File: config.mk
export PLATFORM = asap7
export DESIGN_NAME = mix_core_n
export DESIGN_NICKNAME = d
export VERILOG_FILES = /design/src/rtl/mix_core_n.sv
export SDC_FILE = /design/constraint.sdc
export NUM_CORES = 2
export LEC_CHECK = 0
export BUFFER_PORTS_ARGS = -buffer_cell BUFx3_ASAP7_75t_R
export CORE_ASPECT_RATIO = 1.75
export CORE_MARGIN = 1
export CORE_UTILIZATION = 30
export CORNER = TC
export DETAILED_ROUTE_END_ITERATION = 8
export PLACE_DENSITY_LB_ADDON = 0.1
export SLEW_MARGIN = 20
export SYNTH_ARGS = -nofsm -noshare
export SYNTH_HDL_FRONTEND = slang
export SYNTH_SLANG_ARGS = --single-unit
File: constraint.sdc
# times in ps, capacitances in fF
create_clock -name i_clk -period 1176 [get_ports i_clk]
set_input_delay 235.2 -clock i_clk [delete_from_list [all_inputs] [get_ports i_clk]]
set_output_delay 235.2 -clock i_clk [all_outputs]
set_load 0.5 [all_outputs]
File: src/rtl/mix_core_n.sv
// Multi-source SDRAM audio mixer: reads NUM_SRC stereo tracks, applies a per-source
// gain, sums with saturation and stores the mix to SDRAM and/or streams it out.
module mix_core_n #(
  parameter int NUM_SRC = 4,
  parameter int ADDR_W  = 23,
  parameter int GAIN_W  = 8
) (
  input  logic                            i_clk,
  input  logic                            i_rst,
  input  logic                            mix_start,
  input  logic                            mix_abort,
  input  logic [(NUM_SRC+1)*ADDR_W-1:0]   mix_select,
  input  logic [ADDR_W-1:0]               mix_length,
  input  logic [NUM_SRC-1:0]              mix_enable,
  input  logic [NUM_SRC*GAIN_W-1:0]       mix_gain,
  input  logic [1:0]                      mix_mode,
  output logic                            mix_busy,
  output logic                            mix_done,
  output logic                            mix_read,
  output logic                            mix_write,
  output logic [ADDR_W-1:0]               mix_addr,
  output logic [31:0]                     mix_writedata,
  input  logic [31:0]                     mix_readdata,
  input  logic                            mix_sdram_finished,
  output logic                            play_audio_valid,
  output logic [31:0]                     play_audio_data,
  input  logic                            play_audio_ready
);

  localparam int SRC_W  = $clog2(NUM_SRC + 1);
  localparam int PROD_W = 16 + GAIN_W + 1;
  localparam int ACC_W  = 16 + GAIN_W + $clog2(NUM_SRC) + 1;
  localparam int SHIFT  = GAIN_W - 1;
  localparam logic signed [ACC_W-1:0] SAT_MAX = ACC_W'(32767);
  localparam logic signed [ACC_W-1:0] SAT_MIN = ACC_W'(-32768);

  typedef enum logic [2:0] {
    S_IDLE, S_CLR, S_READ, S_SAT, S_WRITE, S_PLAY, S_NEXT, S_DONE
  } state_t;

  state_t                          state_q;
  logic [(NUM_SRC+1)*ADDR_W-1:0]   sel_q;
  logic [ADDR_W-1:0]               len_q;
  logic [NUM_SRC-1:0]              en_q;
  logic [NUM_SRC*GAIN_W-1:0]       gain_q;
  logic [1:0]                      mode_q;
  logic [ADDR_W-1:0]               i_q;
  logic [SRC_W-1:0]                k_q;
  logic signed [ACC_W-1:0]         acc_l_q, acc_r_q;
  logic                            abort_q;
  logic                            busy_q, done_q, read_q, write_q, valid_q;
  logic [ADDR_W-1:0]               addr_q;
  logic [31:0]                     wdata_q, pdata_q;

  logic [SRC_W-1:0]                nxt_k;
  logic                            nxt_found;
  logic [GAIN_W-1:0]               gain_cur;
  logic signed [PROD_W-1:0]        samp_l, samp_r, gain_s, prod_l, prod_r;
  logic signed [ACC_W-1:0]         term_l, term_r;
  logic [31:0]                     mix_word;
  logic                            abort_now;
  logic [ADDR_W-1:0]               first_addr, cur_addr, dst_addr;

  function automatic logic [15:0] sat16(input logic signed [ACC_W-1:0] a);
    if (a > SAT_MAX) return 16'h7fff;
    if (a < SAT_MIN) return 16'h8000;
    return a[15:0];
  endfunction

  function automatic logic [ADDR_W-1:0] base_of(input logic [(NUM_SRC+1)*ADDR_W-1:0] sel,
                                                input logic [SRC_W-1:0] k);
    logic [ADDR_W-1:0] b;
    b = '0;
    for (int j = 0; j <= NUM_SRC; j++)
      if (int'(k) == j) b = sel[j*ADDR_W +: ADDR_W];
    return b;
  endfunction

  // Lowest enabled source above the current one; k_q == 0 means "none visited yet".
  always_comb begin
    // NOTE: every always_comb output gets a default first so no latch is inferred.
    nxt_k     = '0;
    nxt_found = 1'b0;
    for (int j = NUM_SRC; j >= 1; j--) begin
      if (en_q[j-1] && j > int'(k_q)) begin
        nxt_k     = SRC_W'(j);
        nxt_found = 1'b1;
      end
    end
  end

  always_comb begin
    gain_cur = '0;
    for (int j = 1; j <= NUM_SRC; j++)
      if (int'(k_q) == j) gain_cur = gain_q[(j-1)*GAIN_W +: GAIN_W];
  end

  assign samp_l   = PROD_W'($signed(mix_readdata[31:16]));
  assign samp_r   = PROD_W'($signed(mix_readdata[15:0]));
  assign gain_s   = PROD_W'({1'b0, gain_cur});
  assign prod_l   = samp_l * gain_s;
  assign prod_r   = samp_r * gain_s;
  assign term_l   = ACC_W'(prod_l >>> SHIFT);
  assign term_r   = ACC_W'(prod_r >>> SHIFT);
  assign mix_word = {sat16(acc_l_q), sat16(acc_r_q)};

  assign abort_now  = abort_q | mix_abort;
  assign first_addr = base_of(sel_q, nxt_k) + i_q;
  assign cur_addr   = base_of(sel_q, k_q) + i_q;
  assign dst_addr   = sel_q[ADDR_W-1:0] + i_q;

  // NOTE: sequential state uses non-blocking assignments only; the latched job
  // configuration is reset too so an idle core exposes no stale addresses.
  always_ff @(posedge i_clk or posedge i_rst) begin
    if (i_rst) begin
      state_q <= S_IDLE;
      sel_q   <= '0;
      len_q   <= '0;
      en_q    <= '0;
      gain_q  <= '0;
      mode_q  <= '0;
      i_q     <= '0;
      k_q     <= '0;
      acc_l_q <= '0;
      acc_r_q <= '0;
      abort_q <= 1'b0;
      busy_q  <= 1'b0;
      done_q  <= 1'b0;
      read_q  <= 1'b0;
      write_q <= 1'b0;
      valid_q <= 1'b0;
      addr_q  <= '0;
      wdata_q <= '0;
      pdata_q <= '0;
    end else begin
      done_q <= 1'b0;
      unique case (state_q)
        S_IDLE: begin
          if (mix_start) begin
            sel_q   <= mix_select;
            len_q   <= mix_length;
            en_q    <= mix_enable;
            gain_q  <= mix_gain;
            mode_q  <= (mix_mode == 2'b00) ? 2'b01 : mix_mode;
            i_q     <= '0;
            k_q     <= '0;
            abort_q <= 1'b0;
            busy_q  <= 1'b1;
            state_q <= S_CLR;
          end
        end
        S_CLR: begin
          if (abort_now) begin
            busy_q <= 1'b0; abort_q <= 1'b0; state_q <= S_IDLE;
          end else if (len_q == '0) begin
            busy_q <= 1'b0; done_q <= 1'b1; state_q <= S_DONE;
          end else begin
            acc_l_q <= '0;
            acc_r_q <= '0;
            k_q     <= nxt_k;
            if (nxt_found) begin
              read_q  <= 1'b1;
              addr_q  <= first_addr;
              state_q <= S_READ;
            end else begin
              state_q <= S_SAT;
            end
          end
        end
        S_READ: begin
          if (!read_q) begin
            // Gap cycle between two reads: no request is in flight here.
            if (abort_now) begin
              busy_q <= 1'b0; abort_q <= 1'b0; state_q <= S_IDLE;
            end else begin
              read_q <= 1'b1;
              addr_q <= cur_addr;
            end
          end else if (mix_sdram_finished) begin
            read_q  <= 1'b0;
            acc_l_q <= acc_l_q + term_l;
            acc_r_q <= acc_r_q + term_r;
            if (abort_now) begin
              busy_q <= 1'b0; abort_q <= 1'b0; state_q <= S_IDLE;
            end else if (nxt_found) begin
              k_q <= nxt_k;
            end else begin
              state_q <= S_SAT;
            end
          end else begin
            abort_q <= abort_now;
          end
        end
        S_SAT: begin
          wdata_q <= mix_word;
          pdata_q <= mix_word;
          if (abort_now) begin
            busy_q <= 1'b0; abort_q <= 1'b0; state_q <= S_IDLE;
          end else if (mode_q[0]) begin
            write_q <= 1'b1;
            addr_q  <= dst_addr;
            state_q <= S_WRITE;
          end else begin
            valid_q <= 1'b1;
            state_q <= S_PLAY;
          end
        end
        S_WRITE: begin
          if (mix_sdram_finished) begin
            write_q <= 1'b0;
            if (abort_now) begin
              busy_q <= 1'b0; abort_q <= 1'b0; state_q <= S_IDLE;
            end else if (mode_q[1]) begin
              valid_q <= 1'b1;
              state_q <= S_PLAY;
            end else begin
              state_q <= S_NEXT;
            end
          end else begin
            abort_q <= abort_now;
          end
        end
        S_PLAY: begin
          if (play_audio_ready) begin
            valid_q <= 1'b0;
            if (abort_now) begin
              busy_q <= 1'b0; abort_q <= 1'b0; state_q <= S_IDLE;
            end else begin
              state_q <= S_NEXT;
            end
          end else begin
            abort_q <= abort_now;
          end
        end
        S_NEXT: begin
          if (abort_now) begin
            busy_q <= 1'b0; abort_q <= 1'b0; state_q <= S_IDLE;
          end else begin
            k_q <= '0;
            i_q <= i_q + 1'b1;
            if ((i_q + 1'b1) == len_q) begin
              busy_q <= 1'b0; done_q <= 1'b1; state_q <= S_DONE;
            end else begin
              state_q <= S_CLR;
            end
          end
        end
        S_DONE: state_q <= S_IDLE;
        default: state_q <= S_IDLE;
      endcase
    end
  end

  assign mix_busy         = busy_q;
  assign mix_done         = done_q;
  assign mix_read         = read_q;
  assign mix_write        = write_q;
  assign mix_addr         = addr_q;
  assign mix_writedata    = wdata_q;
  assign play_audio_valid = valid_q;
  assign play_audio_data  = pdata_q;

endmodule

File: asap7_excerpts/config.mk
# Excerpt of asap7/config.mk
# A value set with ?= is a default, which the design's own settings replace.
export DONT_USE_CELLS          = *x1p*_ASAP7* *xp*_ASAP7*
export DONT_USE_CELLS          += SDF* ICG*
export MIN_ROUTING_LAYER       ?= M2
export MIN_CLK_ROUTING_LAYER   ?= M4
export MAX_ROUTING_LAYER       ?= M7
File: asap7_excerpts/tech.lef
# Excerpt of asap7/lef/asap7_tech_1x_201209.lef
LAYER M2
  TYPE ROUTING ;
  DIRECTION HORIZONTAL ;
  WIDTH 0.018 ;
  PITCH 0.045 0.036 ;
END M2
LAYER M3
  TYPE ROUTING ;
  DIRECTION VERTICAL ;
  PITCH 0.036 ;
  WIDTH 0.018 ;
END M3
LAYER M4
  TYPE ROUTING ;
  DIRECTION HORIZONTAL ;
  PITCH 0.048 ;
  WIDTH 0.024 ;
END M4
LAYER M5
  TYPE ROUTING ;
  DIRECTION VERTICAL ;
  PITCH 0.048 ;
  WIDTH 0.024 ;
END M5
LAYER M6
  TYPE ROUTING ;
  DIRECTION HORIZONTAL ;
  PITCH 0.064 ;
  WIDTH 0.032 ;
END M6
LAYER M7
  TYPE ROUTING ;
  DIRECTION VERTICAL ;
  PITCH 0.064 ;
  WIDTH 0.032 ;
  TYPE ROUTING ;
  DIRECTION VERTICAL ;
END M7
# Excerpt of asap7/lef/asap7sc7p5t_28_R_1x_220121a.lef
SITE asap7sc7p5t
  CLASS CORE ;
  SIZE 0.054 BY 0.270 ;
END asap7sc7p5t
File: asap7_excerpts/setRC.tcl
# Excerpt of asap7/setRC.tcl
# Resistance in kohm and capacitance in fF, per um of wire. Final timing uses extracted values instead.
set_layer_rc -layer M2 -resistance 4.62311E-02 -capacitance 1.84542E-01
set_layer_rc -layer M3 -resistance 3.63251E-02 -capacitance 1.53955E-01
set_layer_rc -layer M4 -resistance 2.03083E-02 -capacitance 1.89434E-01
set_layer_rc -layer M5 -resistance 1.93005E-02 -capacitance 1.71593E-01
set_layer_rc -layer M6 -resistance 1.18619E-02 -capacitance 1.76146E-01
set_layer_rc -layer M7 -resistance 1.25311E-02 -capacitance 1.47030E-01
set_wire_rc -signal -resistance 3.23151E-02 -capacitance 1.73323E-01
set_wire_rc -clock -resistance 5.13971E-02 -capacitance 1.44549E-01
File: asap7_excerpts/cells.lib
/* An excerpt, not the whole library; the values are those that the flow read. Cells: for some kinds
   of gate, the type with the most instances after synthesis. Some cells of the worst setup path
   after layout are included. Delay tables are given for some arcs of that path, cut to the rows and
   columns near its slews and loads. Of an arc's conditions, only those that set its delay on the
   path are kept. Further tables are examples, with their first few index points only. Units and
   nominal conditions, the same in each file, are given once. Other cells, attributes and tables are
   omitted. */
/* asap7/lib/NLDM/asap7sc7p5t_AO_RVT_TT_nldm_211120.lib.gz */
library (asap7sc7p5t_AO_RVT_TT_nldm_211120) {
  delay_model : table_lookup;
  capacitive_load_unit (1,ff);
  leakage_power_unit : "1pW";
  time_unit : "1ps";
  voltage_unit : "1V";
  nom_temperature : 25;
  nom_voltage : 0.7;
  operating_conditions (PVT_0P7V_25C) {
    process : 1;
    temperature : 25;
    voltage : 0.7;
  }
  lu_table_template (delay_template_7x7_x1) {
    variable_1 : input_net_transition;
    variable_2 : total_output_net_capacitance;
  }
  cell (AOI221x1_ASAP7_75t_R) {
    area : 0.20412;
    pin (Y) {
      direction : output;
      function : "(!A1 * !B1 * !C) + (!A1 * !B2 * !C) + (!A2 * !B1 * !C) + (!A2 * !B2 * !C)";
      max_capacitance : 46.08;
      timing () {
        related_pin : "A1";
        timing_sense : negative_unate;
        timing_type : combinational;
        when : "(A2 * B1 * !B2 * !C)";
        cell_rise (delay_template_7x7_x1) {
          index_1 ("10, 20");
          index_2 ("0.72, 1.44, 2.88");
          values ( \
            "15.4462, 19.7235, 28.1383", \
            "17.6477, 21.9472, 30.4118" \
          );
        }
      }
    }
    pin (A1) {
      direction : input;
      capacitance : 0.882277;
      rise_capacitance : 0.86557;
      fall_capacitance : 0.882277;
    }
    pin (A2) {
      direction : input;
      capacitance : 0.835462;
      rise_capacitance : 0.826787;
      fall_capacitance : 0.835462;
    }
    pin (B1) {
      direction : input;
      capacitance : 0.88196;
      rise_capacitance : 0.869518;
      fall_capacitance : 0.88196;
    }
    pin (B2) {
      direction : input;
      capacitance : 0.841105;
      rise_capacitance : 0.8349;
      fall_capacitance : 0.841105;
    }
    pin (C) {
      direction : input;
      capacitance : 0.869254;
      rise_capacitance : 0.869254;
      fall_capacitance : 0.868518;
    }
  }
}
/* asap7/lib/NLDM/asap7sc7p5t_INVBUF_RVT_TT_nldm_220122.lib.gz */
library (asap7sc7p5t_INVBUF_RVT_TT_nldm_211120) {
  lu_table_template (delay_template_7x7_x1) {
    variable_1 : input_net_transition;
    variable_2 : total_output_net_capacitance;
  }
  cell (BUFx4f_ASAP7_75t_R) {
    area : 0.11664;
    pin (Y) {
      direction : output;
      function : "A";
      max_capacitance : 184.32;
      timing () {
        related_pin : "A";
        timing_sense : positive_unate;
        timing_type : combinational;
        cell_rise (delay_template_7x7_x1) {
          index_1 ("10, 20, 40");
          index_2 ("11.52, 23.04");
          values ( \
            "27.5154, 39.1462", \
            "30.7449, 42.3014", \
            "36.0322, 47.7255" \
          );
        }
      }
    }
    pin (A) {
      direction : input;
      capacitance : 1.00419;
      rise_capacitance : 1.00419;
      fall_capacitance : 1.00375;
    }
  }
  cell (INVx1_ASAP7_75t_R) {
    area : 0.04374;
    leakage_power () {
      value : 51.1588;
    }
    pin (Y) {
      direction : output;
      function : "!A";
      max_capacitance : 46.08;
      timing () {
        related_pin : "A";
        timing_sense : negative_unate;
        timing_type : combinational;
        cell_fall (delay_template_7x7_x1) {
          index_1 ("20, 40");
          index_2 ("1.44, 2.88, 5.76");
          values ( \
            "13.3743, 18.4017, 27.697", \
            "17.8226, 24.5832, 35.049" \
          );
        }
      }
    }
    pin (A) {
      direction : input;
      capacitance : 0.619928;
      rise_capacitance : 0.619928;
      fall_capacitance : 0.619647;
    }
  }
}
/* asap7/lib/NLDM/asap7sc7p5t_OA_RVT_TT_nldm_211120.lib.gz */
library (asap7sc7p5t_OA_RVT_TT_nldm_211120) {
  power_lut_template (power_template_7x7_x1) {
    variable_1 : input_transition_time;
    variable_2 : total_output_net_capacitance;
  }
  cell (OA21x2_ASAP7_75t_R) {
    area : 0.10206;
    leakage_power () {
      value : 177.822;
    }
    pin (Y) {
      direction : output;
      function : "(A1 * B) + (A2 * B)";
      max_capacitance : 92.16;
      internal_power () {
        related_pin : "B";
        when : "(!A1 * A2)";
        rise_power (power_template_7x7_x1) {
          index_1 ("5, 10");
          index_2 ("1.44, 2.88, 5.76");
          values ( \
            "0.171632, 0.179926, 0.188341", \
            "0.167973, 0.176017, 0.184647" \
          );
        }
      }
    }
    pin (A1) {
      direction : input;
      capacitance : 0.554684;
      rise_capacitance : 0.547145;
      fall_capacitance : 0.554684;
    }
    pin (A2) {
      direction : input;
      capacitance : 0.584891;
      rise_capacitance : 0.583924;
      fall_capacitance : 0.584891;
    }
    pin (B) {
      direction : input;
      capacitance : 0.572654;
      rise_capacitance : 0.572654;
      fall_capacitance : 0.565111;
    }
  }
}
/* asap7/lib/NLDM/asap7sc7p5t_SIMPLE_RVT_TT_nldm_211120.lib.gz */
library (asap7sc7p5t_SIMPLE_RVT_TT_nldm_211120) {
  lu_table_template (delay_template_7x7_x1) {
    variable_1 : input_net_transition;
    variable_2 : total_output_net_capacitance;
  }
  power_lut_template (power_template_7x7_x1) {
    variable_1 : input_transition_time;
    variable_2 : total_output_net_capacitance;
  }
  cell (AND3x1_ASAP7_75t_R) {
    area : 0.08748;
    pin (Y) {
      direction : output;
      function : "(A * B * C)";
      max_capacitance : 46.08;
      timing () {
        related_pin : "C";
        timing_sense : positive_unate;
        timing_type : combinational;
        cell_rise (delay_template_7x7_x1) {
          index_1 ("5, 10, 20");
          index_2 ("0.72, 1.44");
          values ( \
            "23.3016, 27.0503", \
            "24.2844, 28.0267", \
            "26.0358, 29.7683" \
          );
        }
      }
    }
    pin (A) {
      direction : input;
      capacitance : 0.589755;
      rise_capacitance : 0.589102;
      fall_capacitance : 0.589755;
    }
    pin (B) {
      direction : input;
      capacitance : 0.553015;
      rise_capacitance : 0.553015;
      fall_capacitance : 0.541101;
    }
    pin (C) {
      direction : input;
      capacitance : 0.55229;
      rise_capacitance : 0.55229;
      fall_capacitance : 0.539277;
    }
  }
  cell (FAx1_ASAP7_75t_R) {
    area : 0.20412;
    pin (CON) {
      direction : output;
      function : "(!A * !B) + (!A * !CI) + (!B * !CI)";
      max_capacitance : 46.08;
    }
    pin (SN) {
      direction : output;
      function : "(A * B * !CI) + (A * !B * CI) + (!A * B * CI) + (!A * !B * !CI)";
      max_capacitance : 46.08;
      timing () {
        related_pin : "CON";
        timing_sense : negative_unate;
        timing_type : combinational_rise;
        when : "(!A * !B * CI)";
        cell_rise (delay_template_7x7_x1) {
          index_1 ("20, 40");
          index_2 ("0.72, 1.44");
          values ( \
            "16.4957, 20.8847", \
            "21.7195, 27.3014" \
          );
        }
      }
    }
    pin (A) {
      direction : input;
      capacitance : 1.82696;
      rise_capacitance : 1.82329;
      fall_capacitance : 1.82696;
    }
    pin (B) {
      direction : input;
      capacitance : 1.99671;
      rise_capacitance : 1.99586;
      fall_capacitance : 1.99671;
    }
    pin (CI) {
      direction : input;
      capacitance : 1.49446;
      rise_capacitance : 1.4923;
      fall_capacitance : 1.49446;
    }
  }
  cell (NAND2x1_ASAP7_75t_R) {
    area : 0.08748;
    leakage_power () {
      value : 91.2355;
    }
    pin (Y) {
      direction : output;
      function : "(!A) + (!B)";
      max_capacitance : 46.08;
      internal_power () {
        related_pin : "B";
        rise_power (power_template_7x7_x1) {
          index_1 ("5, 10");
          index_2 ("0.72, 1.44");
          values ( \
            "0.193895, 0.201608", \
            "0.186267, 0.19231" \
          );
        }
      }
    }
    pin (A) {
      direction : input;
      capacitance : 0.990183;
      rise_capacitance : 0.990183;
      fall_capacitance : 0.953971;
    }
    pin (B) {
      direction : input;
      capacitance : 0.990331;
      rise_capacitance : 0.988843;
      fall_capacitance : 0.990331;
    }
  }
  cell (OR2x2_ASAP7_75t_R) {
    area : 0.08748;
    pin (Y) {
      direction : output;
      function : "(A) + (B)";
      max_capacitance : 92.16;
      timing () {
        related_pin : "A";
        timing_sense : positive_unate;
        timing_type : combinational;
        cell_rise (delay_template_7x7_x1) {
          index_1 ("10, 20, 40");
          index_2 ("5.76, 11.52");
          values ( \
            "29.9956, 41.6585", \
            "33.3505, 44.9818", \
            "39.3659, 51.0192" \
          );
        }
      }
    }
    pin (A) {
      direction : input;
      capacitance : 0.506717;
      rise_capacitance : 0.495458;
      fall_capacitance : 0.506717;
    }
    pin (B) {
      direction : input;
      capacitance : 0.520764;
      rise_capacitance : 0.520764;
      fall_capacitance : 0.519559;
    }
  }
}
# Yosys cells after proc, flatten, opt, wreduce, memory -nomap -nowiden
# Cells that the tools add are included.
op_classes:
  addsub: 6
  multipliers: 2
  order_cmp: 8
  n_eq_ne: 38
  muxes: 123
  bitwise_logic: 1
  n_reduce_logical: 29
ops:
  columns: ["operator", "count"]
  rows:
  - ["$mux W23", 19]
  - ["$mux W27", 6]
  - ["$mux W16", 8]
  - ["$pmux W27 S2", 2]
  - ["$mux W3", 27]
  - ["$add A23 B23 Y23", 3]
  - ["$pmux W23 S3", 1]
  - ["$add A27 B18 Y27", 2]
  - ["$gt A27 B16 Y1 const B", 2]
  - ["$lt A27 B16 Y1 const B", 2]
  - ["$mul A16 B9 Y25", 2]
  - ["$pmux W23 S2", 1]
  - ["$mux W1", 45]
  - ["$ne A2 B2 Y1 const B", 17]
  - ["$mux W8", 4]
  - ["$eq A3 B3 Y1 const B", 10]
  - ["$pmux W3 S8", 1]
  - ["$add A23 B1 Y23 const B", 1]
  - ["$eq A23 B23 Y1", 1]
  - ["$logic_not A23 Y1", 1]
  - ["$ne A3 B3 Y1 const B", 5]
  - ["$eq A3 B2 Y1 const B", 4]
  - ["$pmux W3 S4", 1]
  - ["$reduce_and A5 Y1", 2]
  - ["other kinds (26)", 40]
totals:
  regBits: 320
  input_bits: 214
  out_inout_bits: 92
  elab_cells: 225

# Depth between registers and ports, before layout
depth:
  depth_word: 17
  mapped_depth: 41
  depth_no_buf: 36

# Worst setup path after synthesis
# Ideal clock, no wire load.
synth_timing:
  kind: "register to register"
  from: "register k_q[1]"
  to: "register acc_l_q[20]"
  setup_ps: 19.0
  arrival_ps: 1211.4
  required_time_ps: 1157.0
  path_slack_ps: -54.4
  path_stages_with_launch: 40
  path_buffers: 6
  period_less_slack_ps: 1230.4
  cell_sequence: "DFFASRHQNx1 OR2x2 OR2x2 BUFx6f OA22x2 NAND2x2 BUFx6f BUFx2 BUFx2 AND2x2 FAx1 XNOR2x2 FAx1 INVx1 FAx1 XOR2x2 NAND2x1 AOI21x1 [... 4 more ...] XNOR2x2 INVx1 FAx1 BUFx2 OR2x2 AO221x1 AND5x1 AO22x1 AND4x1 OR3x1 AOI221x1 OA211x2 AO21x1 AO21x1 AO32x1 XNOR2x2 AND3x1 AO21x1"
synth_via:
  elab_chain_cells: 10
  word_cells_on_any_way: 13
  classes_between: "add/sub (1); mul (1); eq/ne (4); mux (7)"
synth_lines:
  columns: ["item", "line_no", "rtl"]
  rows:
  - ["start, declared", "48", "logic [SRC_W-1:0] k_q;"]
  - ["start signal, assigned", "160", "k_q <= nxt_k;"]
  - ["start signal, assigned", "186", "k_q <= nxt_k;"]
  - ["$eq A3 B2 Y1", "95", "if (int'(k_q) == j) gain_cur = gain_q[(j-1)*GAIN_W +: GAIN_W];"]
  - ["$mux W8 (3 in series)", "95", null]
  - ["$mux W8 *", "95", null]
  - ["$mul A16 B9 Y25 *", "101", "assign prod_l = samp_l * gain_s;"]
  - ["$add A27 B18 Y27 *", "181", "acc_l_q <= acc_l_q + term_l;"]
  - ["$mux W27 *", "179", "end else if (mix_sdram_finished) begin"]
  - ["$mux W27 *", "171", "if (!read_q) begin"]
  - ["$pmux W27 S2 *", "137", "unique case (state_q)"]
  - ["end signal, assigned", "181", null]
  - ["end, declared", "49", "logic signed [ACC_W-1:0] acc_l_q, acc_r_q;"]
# Mark *: on every way between the ends. The rest lies on a longest branch, timed or not. The select of a mux whose other input is x is not followed.
# A chain may end at the register's enable or synchronous reset.

# Worst setup path in the final report
layout_timing:
  from: "register k_q[1]"
  to: "register acc_l_q[22]"
# Same word-level chain as after synthesis.

# The excerpt's cells in the synthesized netlist
synth_cells_by_type:
  columns: ["cell", "count", "area_um2"]
  rows:
  - ["INVx1", 475, 20.776]
  - ["NAND2x1", 346, 30.268]
  - ["OA21x2", 334, 34.088]
  - ["FAx1", 180, 36.742]
  - ["AND3x1", 121, 10.585]
  - ["OR2x2", 93, 8.136]
  - ["AOI221x1", 6, 1.225]
  - ["other types (44)", 2069, 319.215]
  - ["total", 3624, 461.034]

# Slew, load and delay along the final worst setup path
# With extracted wires. A load is pins plus wire; the timer also models wire resistance, so a delay can differ from the table's value at that load.
layout_path_start:
  kind: "register to register"
  launch_clock_arrival_ps: 81.8
layout_arcs:
  columns: ["cell", "arc", "edges", "wire_delay_in_ps", "input_slew_ps", "output_load_fF", "arc_delay_ps", "t_out_ps"]
  rows:
  - ["DFFASRHQNx1", "CLK to QN", "rise to rise", 0.0, 16.5, 3.15, 70.1, 152.0]
  - ["BUFx6f", "A to Y", "rise to rise", 0.2, 42.1, 6.82, 28.2, 180.4]
  - ["INVx3", "A to Y", "rise to fall", 0.3, 15.5, 4.88, 12.0, 192.7]
  - ["OR4x1", "A to Y", "fall to fall", 0.4, 15.5, 1.22, 36.6, 229.7]
  - ["NAND2x1", "A to Y", "fall to rise", 0.1, 17.7, 1.42, 17.8, 247.6]
  - ["OR2x2", "A to Y", "rise to rise", 0.2, 20.4, 6.01, 32.8, 280.6]
  - ["BUFx4f", "A to Y", "rise to rise", 1.4, 32.8, 17.16, 36.9, 318.8]
  - ["AND2x2", "B to Y", "rise to rise", 2.9, 46.9, 2.04, 31.8, 353.5]
  - ["FAx1", "B to CON", "rise to fall", 0.1, 15.4, 2.12, 27.1, 380.7]
  - ["FAx1", "CON to SN", "fall to rise", 0.0, 39.1, 0.70, 21.3, 402.1]
  - ["INVx1", "A to Y", "rise to fall", 0.0, 34.6, 1.87, 18.5, 420.6]
  - ["FAx1", "A to SN", "fall to fall", 0.1, 21.2, 1.62, 59.2, 479.8]
  - ["[... 15 more ...]", null, null, null, null, null, null, null]
  - ["OR5x1", "C to Y", "fall to fall", 0.0, 12.3, 0.60, 43.8, 903.2]
  - ["AO22x2", "B1 to Y", "fall to fall", 0.0, 15.3, 3.06, 33.0, 936.2]
  - ["AND4x1", "C to Y", "fall to fall", 0.1, 18.1, 0.58, 19.6, 955.9]
  - ["OR3x1", "B to Y", "fall to fall", 0.0, 9.1, 1.65, 32.8, 988.7]
  - ["AOI221x1", "A1 to Y", "fall to rise", 0.1, 18.5, 1.96, 24.6, 1013.4]
  - ["OA211x2", "A1 to Y", "rise to rise", 0.1, 45.7, 1.80, 38.4, 1052.0]
  - ["AO21x2", "A1 to Y", "rise to rise", 0.3, 16.5, 2.48, 25.3, 1077.6]
  - ["AO221x2", "B2 to Y", "rise to rise", 0.4, 16.7, 3.90, 37.0, 1115.0]
  - ["AND4x1", "D to Y", "rise to rise", 1.0, 26.8, 0.64, 32.5, 1148.5]
  - ["AO21x1", "B to Y", "rise to rise", 0.0, 14.5, 1.74, 21.1, 1169.6]
  - ["AND3x1", "C to Y", "rise to rise", 0.2, 19.9, 0.65, 25.7, 1195.4]
  - ["AO21x1", "B to Y", "rise to rise", 0.1, 14.4, 0.72, 16.8, 1212.3]
layout_capture:
  arrival_ps: 1212.4
  required_time_ps: 1239.2
  path_slack_ps: 26.8

==> impl_metrics.yaml <==
sta:
  tightest_slew_ps: 223
  rsz0062_at_grt: "yes"
  relSlewSlack_pct: 30.4
  final_hold_viol_count: 0
  slew_violations: 0
  setup_ws_ps: 26.8
  finalCritPeriodShare_pct: 97.7
  finalClockSkew_ps: 10.6
  period_needed_ps: 1149
  fmax_ghz: 0.870
  setup_viol: 0
  fin_setup_tns_ps: 0
place:
  place_inst: 4577
  dp_hpwl_um: 10700
  io_buffer_count: 305
  gp_congestion: 0.571
  dp_slack_ps: -56.6
detailed_routing:
  via_per_inst: 7.18
  ant_nets: 0
  post-route-drc-count: 0
  wl_per_cell_um: 2.90
  drt_iter0_markers: 564
  route.vias.total: 33364
  drt_first_pass_iters: 4
  wirelength_um: 13500
logic_synthesis:
  ys.flop_type: "DFFASRHQNx1"
  synthTopCellsByArea: "DFFASRHQNx1 26%, FAx1 8.0%, OA21x2 7.4%"
  synth_top_area_cell: "DFFASRHQNx1"
  ys_ff_latch: 320
  postSynthCellCount: 3624
  async_reset_ff_share_pct: 100
  synth_area_um2: 461
  avgSynthCellArea_um2: 0.127
  synth_warnings: 1
  synth_common_cells: "475 x INVx1, 346 x NAND2x1, 334 x OA21x2"
  yosysMostFrequentCell: "INVx1"
  synth_seq_area_share_pct: 26.3
  synth_top_area_share_pct: 26.3
  netlist-cell-type-count: 51
global_routing:
  track_usage_pct: 9.35
  grt_pass1_wl_um: 19500
  grt-ovfl-total: 0
  grt_pass1_vias: 31208
  grt_max_degree: 161
floorplan:
  io_pins: 306
  die_h_um: 53.9
  rows: 191
  core_area_mm2: 0.00153
  fp.dieW_um: 31.6
  die_area_mm2: 0.00170
  initial_core_util_pct: 30.2
worst_setup_path:
  critPathCaptureType: "flop"
  critical-path-top-delay-family: "simple AND/OR/NAND/NOR gates"
  cp_data_required_time_ps: 1239
  rr_worst_depth: 37
  cp_common_cell: "FAx1"
  critPathMaxStageDelay_ps: 70
  cp_slowest_cell: "DFFASRHQNx1"
  start_kind: "flop"
  cp.buffers_inverters: 9
  cp_data_arrival_time_ps: 1212
  criticalPathCategory: "reg2reg"
  cp.depth: 37
  cp_max_fo: 18
hold_path:
  hp-class: "reg2reg"
  worst_hold_path.num_cells: 1
clock_network:
  clk_path_buf_depth: 3
  htreeDepth: 1
  cts_tree: "done"
  cts_hold_buf: 0
  clk_latency_ps: 86
  clkTransAtPathRegs_ps: 17
  cts.sinks: 320
  cts_buffers: 21
  root_buffer: "BUFx16f"
finish:
  layout.nets: 4552
  antenna_cells: 0
  fin_cells: 4648
  fillerInstances: 7664
  utilization_pct: 34.3
  syn_to_final_growth_pct: 13.6
  drive_gt1_share_pct: 40.6
outcome:
  outcome: "finished, final reports clean"
job:
  cap_violations: 0
flip-flops by register name, indices dropped and copies added (netlist names):
name,cells
sel_q,115
gain_q,32
play_audio_data,32
acc_l_q,27
acc_r_q,27
i_q,23
len_q,23
mix_addr,23
en_q,4
k_q,3
state_q,3
mode_q,2
abort_q,1
mix_busy,1
mix_done,1
mix_read,1
mix_write,1
play_audio_valid,1
per-stage QoR:
stage	area [um^2]	hold WS [ps]
final	524	60.6
after global routing	524	63.2
after CTS	519	62.5
after detailed placement	507	62.8
after global placement	507	63.0
after floorplan	476	55.8
metal layers:
metal / routed length (um) / vias to the layer above / track usage [%]
M7: 0 / - / 0
M6: 0 / 0 / 0
M5: 303 / 0 / 1.55
M4: 833 / 152 / 2.13
M3: 7790 / 1235 / 22.9
M1: - / 12423 / -
M2: 4550 / 19554 / 18.0
cell families (layout without fill, tap and decap cells):
logic type	Yosys count	count (layout)	share of synthesized area, %
simple gates	1094	1094	21.6
flops	320	320	26.3
xor+xnor	266	266	9.28
fa+ha+maj	258	258	10.2
compound gates	944	944	23.8
buf+inv	741	968	8.80
other cells	1	320	0.00949
timing repair:
| action | 4_1_cts | 5_1_grt |
|---|---|---|
| pin swaps | 8 | 40 |
| setup buffers | 8 | 25 |
| gates cloned | 0 | 1 |
| setup endpoints to repair | 12 | 17 |
| gates resized for setup | 8 | 16 |
final timing paths:
kind	startpoint	end	slack, ps
worst min-delay path	gain_q[15]	gain_q[15]	61
max in group asynchronous	i_rst	acc_l_q[6]	806
worst min register to register	gain_q[15]	gain_q[15]	61
worst max register to register	k_q[1]	acc_l_q[22]	27
min in group asynchronous	i_rst	sel_q[77]	161
worst max-delay path	k_q[1]	acc_l_q[22]	27
layout by cell type (no fill, tap or decap), drive strengths merged, types with 44 or more instances in the layout:
master	instances
AOI211	44
OA211	45
TIEHI	320
BUF	480
OAI21	91
OA21	334
XNOR2	208
NAND2	349
FA	180
MAJ	78
AND4	57
INV	485
OR2	94
AO21	214
AND3	122
DFFASRHQN	320
XOR2	58
AND2	260
OR3	80
NOR2	53
layout make-up:
| type | instances | area, um^2 | area share, % |
|---|---|---|---|
| sequential | 320 | 121 | 23.2 |
| timing repair buffer | 455 | 42.4 | 8.10 |
| inverter | 478 | 21.0 | 4.02 |
| tie | 320 | 14.0 | 2.67 |
| clock buffer | 25 | 9.65 | 1.84 |
| tap | 478 | 13.9 | 2.66 |
| multi-input combinational | 2562 | 300 | 57.2 |
| clock inverter | 10 | 1.71 | 0.326 |
Power is left out: the tool's default activity adds up to more than one toggle a clock period on the data nets, which glitch-free logic cannot reach.
